--- config.mk ---
export PLATFORM = asap7
export DESIGN_NAME = morse_tx_fifo
export DESIGN_NICKNAME = d
export VERILOG_FILES = /design/src/rtl/morse_tx_fifo.sv
export SDC_FILE = /design/constraint.sdc
export NUM_CORES = 1
export LEC_CHECK = 0
export CORE_MARGIN = 1
export CORE_UTILIZATION = 60
export CORNER = TC
export DETAILED_ROUTE_END_ITERATION = 8
export DONT_BUFFER_PORTS = 1
export HOLD_SLACK_MARGIN = 12.0
export PLACE_DENSITY = 0.81
export REMOVE_ABC_BUFFERS = 1
export SLEW_MARGIN = 10
export SYNTH_ARGS = -nofsm -noshare
export SYNTH_HDL_FRONTEND = slang
export SYNTH_SLANG_ARGS = --single-unit
--- constraint.sdc ---
# times in ps, capacitances in fF
create_clock -name CLOCK_50 -period 920 [get_ports CLOCK_50]
set_input_delay 230 -clock CLOCK_50 [delete_from_list [all_inputs] [get_ports CLOCK_50]]
set_output_delay 230 -clock CLOCK_50 [all_outputs]
set_load 1 [all_outputs]
--- src/rtl/morse_tx_fifo.sv ---
// morse_tx_fifo: queues A-Z letter indices in a FIFO and keys them as Morse code on one LED.
module morse_tx_fifo #(
    parameter int TICK_DIV      = 25000000,
    parameter int DASH_UNITS    = 3,
    parameter int SYM_GAP_UNITS = 1,
    parameter int LTR_GAP_UNITS = 3,
    parameter int FIFO_DEPTH    = 4,
    parameter int UNIT_W        = 4
) (
    input  logic                          CLOCK_50,
    input  logic                          reset,
    input  logic [4:0]                    letter_in,
    input  logic                          letter_valid,
    output logic                          letter_ready,
    input  logic                          abort,
    output logic                          led,
    output logic                          busy,
    output logic                          err,
    output logic [$clog2(FIFO_DEPTH):0]   fifo_count
);
    localparam int TW = $clog2(TICK_DIV);
    localparam int PW = $clog2(FIFO_DEPTH);
    localparam int CW = PW + 1;
    localparam logic [CW-1:0]     FULL     = CW'(FIFO_DEPTH);
    localparam logic [TW-1:0]     TICK_MAX = TW'(TICK_DIV - 1);
    localparam logic [UNIT_W-1:0] DASH_U   = UNIT_W'(DASH_UNITS);
    localparam logic [UNIT_W-1:0] SYM_U    = UNIT_W'(SYM_GAP_UNITS);
    localparam logic [UNIT_W-1:0] LTR_U    = UNIT_W'(LTR_GAP_UNITS);
    localparam logic [UNIT_W-1:0] ONE_U    = UNIT_W'(1);

    typedef enum logic [2:0] {IDLE, LOAD, MARK, SPACE, LGAP} state_t;

    state_t            state, state_n;
    logic [4:0]        mem [FIFO_DEPTH];
    logic [PW-1:0]     wptr, rptr;
    logic [4:0]        idx;
    logic [TW-1:0]     tcnt;
    logic [UNIT_W-1:0] units, units_n;
    logic [3:0]        code, code_n;
    logic [2:0]        len, len_n;
    logic [6:0]        rom;
    logic              led_n, push, pop, tick, timed;

    // {length, code left-aligned so the next symbol is always bit 3}, 1 = dash
    function automatic logic [6:0] morse_rom(input logic [4:0] i);
        case (i)
            5'd0:    return {3'd2, 4'b0100};
            5'd1:    return {3'd4, 4'b1000};
            5'd2:    return {3'd4, 4'b1010};
            5'd3:    return {3'd3, 4'b1000};
            5'd4:    return {3'd1, 4'b0000};
            5'd5:    return {3'd4, 4'b0010};
            5'd6:    return {3'd3, 4'b1100};
            5'd7:    return {3'd4, 4'b0000};
            5'd8:    return {3'd2, 4'b0000};
            5'd9:    return {3'd4, 4'b0111};
            5'd10:   return {3'd3, 4'b1010};
            5'd11:   return {3'd4, 4'b0100};
            5'd12:   return {3'd2, 4'b1100};
            5'd13:   return {3'd2, 4'b1000};
            5'd14:   return {3'd3, 4'b1110};
            5'd15:   return {3'd4, 4'b0110};
            5'd16:   return {3'd4, 4'b1101};
            5'd17:   return {3'd3, 4'b0100};
            5'd18:   return {3'd3, 4'b0000};
            5'd19:   return {3'd1, 4'b1000};
            5'd20:   return {3'd3, 4'b0010};
            5'd21:   return {3'd4, 4'b0001};
            5'd22:   return {3'd3, 4'b0110};
            5'd23:   return {3'd4, 4'b1001};
            5'd24:   return {3'd4, 4'b1011};
            5'd25:   return {3'd4, 4'b1100};
            default: return 7'd0;
        endcase
    endfunction

    assign rom          = morse_rom(idx);
    assign letter_ready = fifo_count != FULL;
    assign push         = letter_valid && letter_ready && !abort;
    assign pop          = state == IDLE && fifo_count != '0 && !abort;
    assign tick         = tcnt == TICK_MAX;
    assign timed        = state == MARK || state == SPACE || state == LGAP;
    assign busy         = state != IDLE;
    assign err          = state == LOAD && idx > 5'd25;

    always_ff @(posedge CLOCK_50)
        if (push) mem[wptr] <= letter_in;

    always_ff @(posedge CLOCK_50 or posedge reset) begin
        if (reset) begin
            wptr       <= '0;
            rptr       <= '0;
            fifo_count <= '0;
            idx        <= '0;
        end else if (abort) begin
            wptr       <= '0;
            rptr       <= '0;
            fifo_count <= '0;
        end else begin
            if (push) wptr <= wptr + 1'b1;
            if (pop) begin
                rptr <= rptr + 1'b1;
                idx  <= mem[rptr];
            end
            fifo_count <= fifo_count + CW'(push) - CW'(pop);
        end
    end

    always_comb begin
        state_n = state;
        code_n  = code;
        len_n   = len;
        units_n = units;
        case (state)
            IDLE: state_n = pop ? LOAD : IDLE;
            LOAD: begin
                code_n  = rom[3:0];
                len_n   = rom[6:4];
                units_n = rom[3] ? DASH_U : ONE_U;
                state_n = idx > 5'd25 ? IDLE : MARK;
            end
            MARK: if (tick) begin
                if (units != ONE_U) units_n = units - 1'b1;
                else if (len > 3'd1) begin
                    code_n  = code << 1;
                    len_n   = len - 3'd1;
                    units_n = SYM_U;
                    state_n = SPACE;
                end else begin
                    units_n = LTR_U;
                    state_n = LGAP;
                end
            end
            SPACE: if (tick) begin
                units_n = units != ONE_U ? units - 1'b1 : (code[3] ? DASH_U : ONE_U);
                state_n = units != ONE_U ? SPACE : MARK;
            end
            LGAP: if (tick) begin
                units_n = units - 1'b1;
                state_n = units != ONE_U ? LGAP : IDLE;
            end
            default: state_n = IDLE;
        endcase
        if (abort) state_n = IDLE;
        led_n = state_n == MARK;
    end

    always_ff @(posedge CLOCK_50 or posedge reset) begin
        if (reset) begin
            state <= IDLE;
            code  <= '0;
            len   <= '0;
            units <= '0;
            led   <= 1'b0;
            tcnt  <= '0;
        end else begin
            state <= state_n;
            code  <= code_n;
            len   <= len_n;
            units <= units_n;
            led   <= led_n;
            tcnt  <= (timed && !tick && !abort) ? tcnt + 1'b1 : '0;
        end
    end
endmodule
==> results of run 1 <==
registers in the layout (all words and copies together), names as in the netlist:
| name | flops |
|---|---|
| led | 1 |
| tcnt | 25 |
| code | 4 |
| fifo_count | 3 |
| wptr | 2 |
| mem | 20 |
| idx | 5 |
| len | 3 |
| state | 3 |
| units | 4 |
| rptr | 2 |
metal layers:
metal | vias to the layer above | wire [um] | GRT usage [%]
M6 | 0 | 0 | 0
M2 | 2297 | 390 | 20.7
M3 | 190 | 523 | 17.4
M4 | 19 | 92 | 2.58
M7 | - | 0 | 0
M5 | 0 | 16 | 2.22
M1 | 1593 | - | -
cell usage after synthesis:
cell type,instances
NOR2x1,28
AND5x1,4
OA211x2,20
AO32x1,3
AO31x2,2
AND3x1,30
AO33x2,2
AO221x1,1
XOR2x2,3
DFFHQNx1,20
BUFx2,24
AO21x1,38
TIEHIx1,1
OA21x2,14
AND2x2,19
OA31x2,4
AOI21x1,11
OR4x1,7
NAND2x1,46
XNOR2x2,8
NOR3x1,1
OR3x1,19
AOI22x1,1
DFFASRHQNx1,52
AND4x1,10
BUFx6f,1
MAJx2,1
FAx1,1
NAND3x1,1
OA33x2,2
AOI211x1,4
OR5x1,3
INVx1,45
OAI22x1,2
OR2x2,15
OAI21x1,12
area by class of cell:
class | count | share of cell area, %
tie cells | 52 | 3.45
clock inverters | 3 | 0.331
flip-flops and latches | 72 | 38.7
inverters | 45 | 3.01
well taps | 74 | 3.27
clock buffers | 13 | 2.67
multi-input cells | 312 | 48.6
worst reg2reg max path: stages, from the launching register on:
cell and delay (ps):
DFFASRHQNx1 82, OR5x1 62, OR5x1 70, OR4x1 76, OR4x1 64, OAI21x1 17
AND3x1 26
stage by stage:
step	cells	setup slack (ps)	instance area (sq um)	hold slack [ps]
floorplan	481	486	61.8	61.6
global placement	555	475	64.0	64.6
detailed placement	555	468	64.0	64.4
CTS	571	388	66.0	62.9
global route	571	373	66.0	65.5
finish	571	391	66.0	63.3
logic make-up after synthesis:
logic type / after synthesis
buffers and inverters: 70
other: 1
adder cells (fa/ha/maj): 2
XOR/XNOR: 11
flip-flops: 72
AO/OA/AOI/OAI: 116
AND/OR/NAND/NOR: 183
worst paths after layout:
kind	startpoint	to	slack (ps)
min reg2reg	mem[3][2]	mem[3][2]	63
max reg2reg	tcnt[0]	tcnt[21]	507
max	idx[1]	err	391
min in group asynchronous	reset	len[1]	193
max in group asynchronous	reset	wptr[0]	677
min	mem[3][2]	mem[3][2]	63
where the power goes:
| group | internal (uW) | leakage (uW) | switching, uW | total, uW |
|---|---|---|---|---|
| registers | 114 | 0.0125 | 37.4 | 152 |
| logic | 100 | 0.0301 | 88.5 | 189 |
| clock network | 36.5 | 0.00255 | 33.6 | 70.1 |
| total | 251 | 0.0451 | 159 | 410 |
==> metrics, run 1 <==
Seq/Total Area, Yosys=41.5%; final setup vio count=0; Filler cells=530; Die ar.=147 sq um; Final Power=410 uW; Inserted Diodes=0; Netlist cell types=36; Synth Area per Inst=0.135 sq um; Area contributors post-synth=DFFASRHQNx1 (32%), DFFHQNx1 (9.5%), NAND2x1 (6.5%); # H-tree levels=3; simple-gate share of the synthesized area=27.0%; status=completed; post-synth top area cell=DFFASRHQNx1; vias in the first global route=3676; largest net degree at the start of global routing=53; Worst IR Drop VDD=0.00306 V; most frequent cells in the layout=DFFASRHQNx1 (52), TIEHIx1 (52), NAND2x1 (46), INVx1 (44), AO21x1 (38); CP startpoint kind=flip-flop; first-pass GRT wire length=1710 um; Tightest Hold Check Type=reg2reg; FF-to-FF path depth=6; Fin Setup TNS=0 ps; num rows=37; delay-heaviest family, CP=simple AND/OR/NAND/NOR gates; clk_skew=6.40 ps; cts hold-fix bufs=0; die width=12.1 um; WL per Instance=1.79 um; Final Core Density=65.8%; DR vias/cell=7.18; crit share post-route=57.5%; RSZ-0062 raised after global routing=false; port bufs=0; Core ar.=100 sq um; WP data arrival=299 ps; share of the synthesized area in the top cell type=32.1%; Max Root-Sink Buffers=2; total global-route track usage=8.75%; synthesized area=61.5 sq um; fmax=1.89 GHz; Clk Tree Root Cell=BUFx2; delay of the slowest critical-path stage=114 ps; Final min period=529 ps; drt first pass iters=3; Crit-path slowest cell=DFFASRHQNx1; Seq cells post-synth=72; CTS clk-pin slew, worst paths=38 ps; post-synthesis compound-gate area fraction=21.7%; starting density of the core=61.3%; LEAKAGE=0.0451 uW; final wirelength=1020 um; PostCTS Resize Cnt=0; Hold Path Cell Cnt=2; post-route ant nets=0; CTS buffer count=9; YS warnings=1; DP HPWL=723 um; XOR/XNOR Fraction of Synth Area=2.87%; path length in cells of the critical path=3; Vias=4099; Buf/Inv on CP=0; Max Slew Vio Count=0; Hold Fails Final Rpt=0; register area=25.5 sq um; proportion of layout cells with a drive suffix above 1=21.5%; gr ovfl total=0; Worst-Margin Slew=230 ps; Area Growth Syn to Fin=7.30%; Crit Path Max Fanout=15; max_slew headroom=28.2%; CP required=690 ps; crit end category=output port; largest family of logic cells by synthesized area=simple AND/OR/NAND/NOR gates; DRT iter0 DRCs=154; DRC=0; crit path cell chain=NAND2x1 -> AND4x1 -> AND2x2; post-synthesis instance total=455; CTS sink count=72; critical path class=reg2out; Die Height=12.1 um; clock latency on the worst-skew pair=65 ps; # Post-CTS Setup Buffers=0; Layout Nets=502; I/O pin count=16; PwrDens=6220 mW/mm^2; max cap viols=0; area of the multi-input gates=32.0 sq um; Final Wtd Congestion=0.551; adder-cell share of the synthesized area=0.545%; CTS tree=built
Power figures use the tool's default switching activity.
==> inputs of run 2 (changes only) <==
--- a/config.mk
+++ b/config.mk
@@ -6,7 +6,7 @@
 export NUM_CORES = 1
 export LEC_CHECK = 0
 export CORE_MARGIN = 1
-export CORE_UTILIZATION = 60
+export CORE_UTILIZATION = 57
 export CORNER = TC
 export DETAILED_ROUTE_END_ITERATION = 8
 export DONT_BUFFER_PORTS = 1
==> constraint.sdc (replaced) <==
# times in ps, capacitances in fF
create_clock -name CLOCK_50 -period 470 [get_ports CLOCK_50]
set_input_delay 117.5 -clock CLOCK_50 [delete_from_list [all_inputs] [get_ports CLOCK_50]]
set_output_delay 117.5 -clock CLOCK_50 [all_outputs]
set_load 1 [all_outputs]
==> metrics, run 2 (same netlist as run 1, synthesis figures left out) <==
LEAKAGE=0.0453 uW (+0.55%); post-route ant nets=0 (unchanged); Max Root-Sink Buffers=2 (unchanged); vias in the first global route=3704 (+0.76%); I/O pin count=16 (unchanged); Hold Path Cell Cnt=1 (-1); largest net degree at the start of global routing=53 (unchanged); CP startpoint kind=flip-flop; Filler cells=520 (-1.9%); area of the multi-input gates=32.0 sq um (unchanged); WP data arrival=303 ps (+3 ps); first-pass GRT wire length=1680 um (-1.5%); crit end category=output port; CTS clk-pin slew, worst paths=37 ps (about the same); Final Power=804 uW (+96%); Area Growth Syn to Fin=7.61%; Inserted Diodes=0 (unchanged); RSZ-0062 raised after global routing=false; DR vias/cell=7.25 (+0.95%); WL per Instance=1.75 um (-2.3%); CTS sink count=72 (unchanged); Final min period=420 ps; Core ar.=106 sq um (+5.5%); PostCTS Resize Cnt=0 (unchanged); DP HPWL=706 um (-2.4%); Hold Path Sink=state[1]; Die Height=12.4 um (+2.2%); gr ovfl total=0 (unchanged); max FFs per register=25 (unchanged); Worst-Margin Slew=225 ps (-4.62 ps); max cap viols=0 (unchanged); CP required=353 ps (-337 ps); starting density of the core=58.1% (-3.2 points); DRC=0 (unchanged); PwrDens=12200 mW/mm^2 (+95%); max_slew headroom=29.7% (+1.4 points); clk_skew=7.06 ps (+0.657 ps); Tightest Hold Check Type=in2reg; critical path class=reg2out; FF-to-FF path depth=6 (unchanged); worst r2r src=tcnt[0]; DRT iter0 DRCs=105 (-32%); Layout Nets=504 (+0.40%); Hold Fails Final Rpt=0 (unchanged); Largest Register=tcnt; Die ar.=153 sq um (+4.4%); Clk Tree Root Cell=BUFx2; final wirelength=1010 um (-1.7%); CTS buffer count=9 (unchanged); reg2reg end=tcnt[21]; Final Core Density=62.5% (-3.2 points); proportion of layout cells with a drive suffix above 1=21.8% (+0.31 points); Register-to-Register Setup Slack=57 ps (-450 ps); hold_sp=abort; clock latency on the worst-skew pair=67 ps (+2 ps); Final Wtd Congestion=0.552 (+0.33%); cts hold-fix bufs=0 (unchanged); Largest regs=tcnt: 25 flops, mem: 20 flops, idx: 5 flops; # H-tree levels=3 (unchanged); # Post-CTS Setup Buffers=0 (unchanged); Vias=4167 (+1.7%); Max Slew Vio Count=0 (unchanged); Fin Setup TNS=0 ps (unchanged); drt first pass iters=4 (+1); total global-route track usage=8.40% (-0.35 points); die width=12.4 um (+2.2%); fmax=2.38 GHz; num rows=38 (+2.7%); status=completed; port bufs=0 (unchanged); final setup vio count=0 (unchanged); CTS tree=built; Worst IR Drop VDD=0.00419 V (+37%); most frequent cells in the layout=DFFASRHQNx1 (52), TIEHIx1 (52), NAND2x1 (46), INVx1 (44), AO21x1 (38); register area=25.5 sq um (unchanged); Crit Path Max Fanout=13 (-2); crit share post-route=89.4%
## run 2: per-layer routing
metal | GRT usage [%] | routed length, um | vias up
M2 | 19.7 | 380 | 2318
M7 | 0 | 0 | -
M1 | - | - | 1597
M3 | 16.7 | 516 | 231
M4 | 2.66 | 87 | 21
M6 | 0 | 0 | 0
M5 | 2.37 | 20 | 0
## run 2: worst max path at each step
stage	start	endpoint	depth (start not counted)
2_1_floorplan	tcnt[0]	tcnt[21]	6
3_3_place_gp	tcnt[0]	tcnt[21]	6
3_5_place_dp	tcnt[0]	tcnt[21]	6
4_1_cts	idx[4]	err	3
5_1_grt	idx[3]	err	3
6_report	idx[4]	err	3
## run 2: where the power goes
| part | switching (uW) | total [uW] | internal [uW] |
|---|---|---|---|
| Combinational | 179 | 376 | 198 |
| Sequential | 68.4 | 292 | 224 |
| Clock | 65.9 | 136 | 69.7 |
| Total | 313 | 804 | 491 |
## run 2: critical path: stages (launching register included)
cell and delay, ps:
DFFASRHQNx1 108, INVx1 55, AND4x1 45, AND2x2 25
## run 2: cell type report
type	count	area share, %
Clock buffer	13	2.60
Clock inverter	3	0.331
Inverter	45	3.00
Multi-Input combinational cell	312	48.4
Sequential cell	72	38.6
Tap cell	76	3.35
Tie cell	52	3.44
Timing Repair Buffer	2	0.264
## run 2: through the flow
stage / hold WS (ps) / std cells / area, sq um / setup WS (ps)
after floorplan: 61.6 / 481 / 61.8 / 86.6
after global placement: 64.6 / 559 / 64.2 / 70.6
after detailed placement: 64.5 / 559 / 64.2 / 62.5
after CTS: 34.5 / 575 / 66.2 / 50.4
after global routing: 29.6 / 575 / 66.2 / 38.7
final: 37.1 / 575 / 66.2 / 50.0
==> inputs of run 3 (changes only) <==
--- a/config.mk
+++ b/config.mk
@@ -5,6 +5,7 @@
 export SDC_FILE = /design/constraint.sdc
 export NUM_CORES = 1
 export LEC_CHECK = 0
+export ABC_AREA = 1
 export CORE_MARGIN = 1
 export CORE_UTILIZATION = 57
 export CORNER = TC
==> metrics, run 3 <==
status=completed; Max Slew Vio Count=0 (unchanged); Vias=4240 (+1.8%); DP HPWL=775 um (+9.8%); die width=12.8 um (+3.2%); LEAKAGE=0.0479 uW (+5.8%); Final Wtd Congestion=0.566 (+2.5%); Final min period=389 ps (-31.1 ps); post-synth top area cell=DFFASRHQNx1; Crit Path Max Fanout=8 (-5); Synth top cells by count=NAND2x1 (81), NOR2x1 (74), INVx1 (56), DFFASRHQNx1 (52), AO21x1 (48); CP startpoint kind=flip-flop; Area contributors post-synth=DFFASRHQNx1 (30%), NAND2x1 (11%), NOR2x1 (9.8%); synthesized area=66.3 sq um (+7.8%); Comb power frac=52.1% (+5.3 points); max FFs per register=25 (unchanged); I/O pin count=16 (unchanged); Synth Area per Inst=0.127 sq um (-6.1%); largest family of logic cells by synthesized area=simple AND/OR/NAND/NOR gates; Max Root-Sink Buffers=2 (unchanged); Non-Filler Instances=653 (+14%); critical path class=reg2out; Die ar.=163 sq um (+6.5%); delay of the slowest critical-path stage=90 ps (-18 ps); XOR/XNOR Fraction of Synth Area=2.66% (-0.21 points); post-synthesis instance total=522 (+15%); # Post-CTS Setup Buffers=0 (unchanged); gr ovfl total=0 (unchanged); final setup vio count=0 (unchanged); dpl cell area=69.5 sq um (+8.2%); CTS buffer count=9 (unchanged); YS warnings=1 (unchanged); DRC=0 (unchanged); top_reg_cell synth=DFFASRHQNx1; most frequent cells in the layout=NAND2x1 (81), NOR2x1 (74), INVx1 (55), DFFASRHQNx1 (52), TIEHIx1 (52); simple-gate share of the synthesized area=33.2% (+6.2 points); max cap viols=0 (unchanged); CTS tree=built; final wirelength=1030 um (+2.4%); starting density of the core=58.5% (+0.45 points); async set-reset flop share out of synthesis=72.2% (unchanged); CP required=353 ps (about the same); post-route ant nets=0 (unchanged); drt first pass iters=4 (unchanged); Netlist cell types=34 (-5.6%); first-pass GRT wire length=1760 um (+4.5%); Layout Nets=581 (+15%); most numerous cell in the Yosys netlist=NAND2x1; Fin Setup TNS=0 ps (unchanged); RSZ-0062 raised after global routing=false; fmax=2.57 GHz (+8.0%); Clk Tree Root Cell=BUFx4; vias in the first global route=3953 (+6.7%); Seq cells post-synth=72 (unchanged); Area Growth Syn to Fin=7.06%; clk_skew=4.22 ps (-2.84 ps); Internal=478 uW (-2.5%); WP data arrival=271 ps (-31 ps); total global-route track usage=8.09% (-0.31 points); clock latency on the worst-skew pair=63 ps (-4 ps); share of the synthesized area in the top cell type=29.8% (-2.3 points); Worst IR Drop VDD=0.00492 V (+17%); num rows=39 (+2.6%); largest net degree at the start of global routing=53 (unchanged); crit end category=output port; Clock power frac=13.0% (-3.9 points); most common cell after layout, fill and taps aside=NAND2x1; Net Switching=367 uW (+17%); DR vias/cell=6.49 (-10%); Hold Fails Final Rpt=0 (unchanged); cts hold-fix bufs=0 (unchanged); crit share post-route=82.8% (-6.6 points); proportion of layout cells with a drive suffix above 1=17.4% (-4.5 points); switching share of power=43.4% (+4.5 points); PostCTS Resize Cnt=0 (unchanged); Tightest Hold Check Type=in2reg; Worst-Margin Slew=233 ps (+7.92 ps); Inserted Diodes=0 (unchanged); PwrDens=11900 mW/mm^2 (-1.9%); Reg power frac=34.9% (-1.4 points); Largest Register=tcnt; CTS clk-pin slew, worst paths=23 ps (-13 ps); crit path cell chain=INVx1 -> AND3x1 -> AND2x2; DRT iter0 DRCs=64 (-39%); Placed Cells=638 (+14%); Core ar.=113 sq um (+6.9%); Die Height=12.8 um (+3.2%); CTS sink count=72 (unchanged); WL per Instance=1.58 um (-9.8%); max_slew headroom=27.2% (-2.5 points); Largest regs=tcnt: 25 flops, mem: 20 flops, idx: 5 flops; post-synthesis compound-gate area fraction=18.6% (-3.1 points); # H-tree levels=3 (unchanged); Seq/Total Area, Yosys=38.6% (-3.0 points); adder-cell share of the synthesized area=0.308% (-0.24 points); port bufs=0 (unchanged); final instance area=70.9 sq um (+7.2%); Crit-path slowest cell=DFFASRHQNx1
==> run 3: cell count changes in the layout (fill, tap and decap cells not counted), moves of 11 or more <==
cell | previous run | this run
NOR2x1 | 28 | 74
NAND2x1 | 46 | 81
OA211x2 | 20 | 0
OR2x2 | 15 | 2
OR3x1 | 19 | 6
INVx1 | 44 | 55
OA21x2 | 14 | 25
==> run 3: per-stage QoR <==
stage / setup slack [ps] / hold WS [ps] / total power [uW] / util (%)
floorplan: 135 / 57.0 / 699 / -
global placement: 127 / 59.1 / 734 / 61.4
detailed placement: 118 / 60.5 / 740 / 61.4
CTS: 79.1 / 46.8 / 847 / 62.7
global route: 67.8 / 43.9 / 879 / 62.7
finish: 81.1 / 47.2 / 845 / 62.7
==> run 3: metal layers <==
metal	vias to the layer above	GRT usage [%]	wire length [um]
M1	1705	-	-
M2	2387	19.3	424
M3	129	15.9	509
M4	19	2.65	77
M5	0	1.96	19
M6	0	0	0
M7	-	0	0
==> run 3: worst paths after layout <==
kind	startpoint	to	slack, ps	cells after the start
min in group asynchronous	reset	tcnt[19]	84	1
worst min-delay path	abort	fifo_count[1]	47	1
max in group asynchronous	reset	fifo_count[1]	333	1
worst max-delay path	idx[4]	err	81	3
worst min register to register	tcnt[19]	tcnt[19]	59	1
worst max register to register	fifo_count[1]	fifo_count[1]	121	9
==> run 3: cells by family after synthesis <==
family,after synthesis
and+or+nand+nor,239
AOI/OAI and AO/OA,119
adders and majority gates,1
other,1
DFF,72
xor gates and xnor gates,11
buffers and inverters,79
==> run 3: worst max-delay path: cells and delay by family, from the launching register on <==
kind                   cells  cell delay, ps
flip-flops                 1              90
AND/OR/NAND/NOR            2              65
buffers and inverters      1              53
==> run 3: layout make-up <==
cell class / instances / area (sq um)
Clock buffer: 11 / 1.14
Clock inverter: 4 / 0.292
Fill cell: 602 / 42.2
Inverter: 66 / 3.18
Multi-Input combinational cell: 370 / 36.2
Sequential cell: 72 / 25.5
Tap cell: 78 / 2.27
Tie cell: 52 / 2.27
==> run 3: power groups by stage <==
stage	clock [uW]	combinational, uW	sequential [uW]
floorplan	0	406	293
global placement	0	435	299
detailed placement	0	440	300
CTS	110	441	295
global route	117	463	299
finish	110	441	295
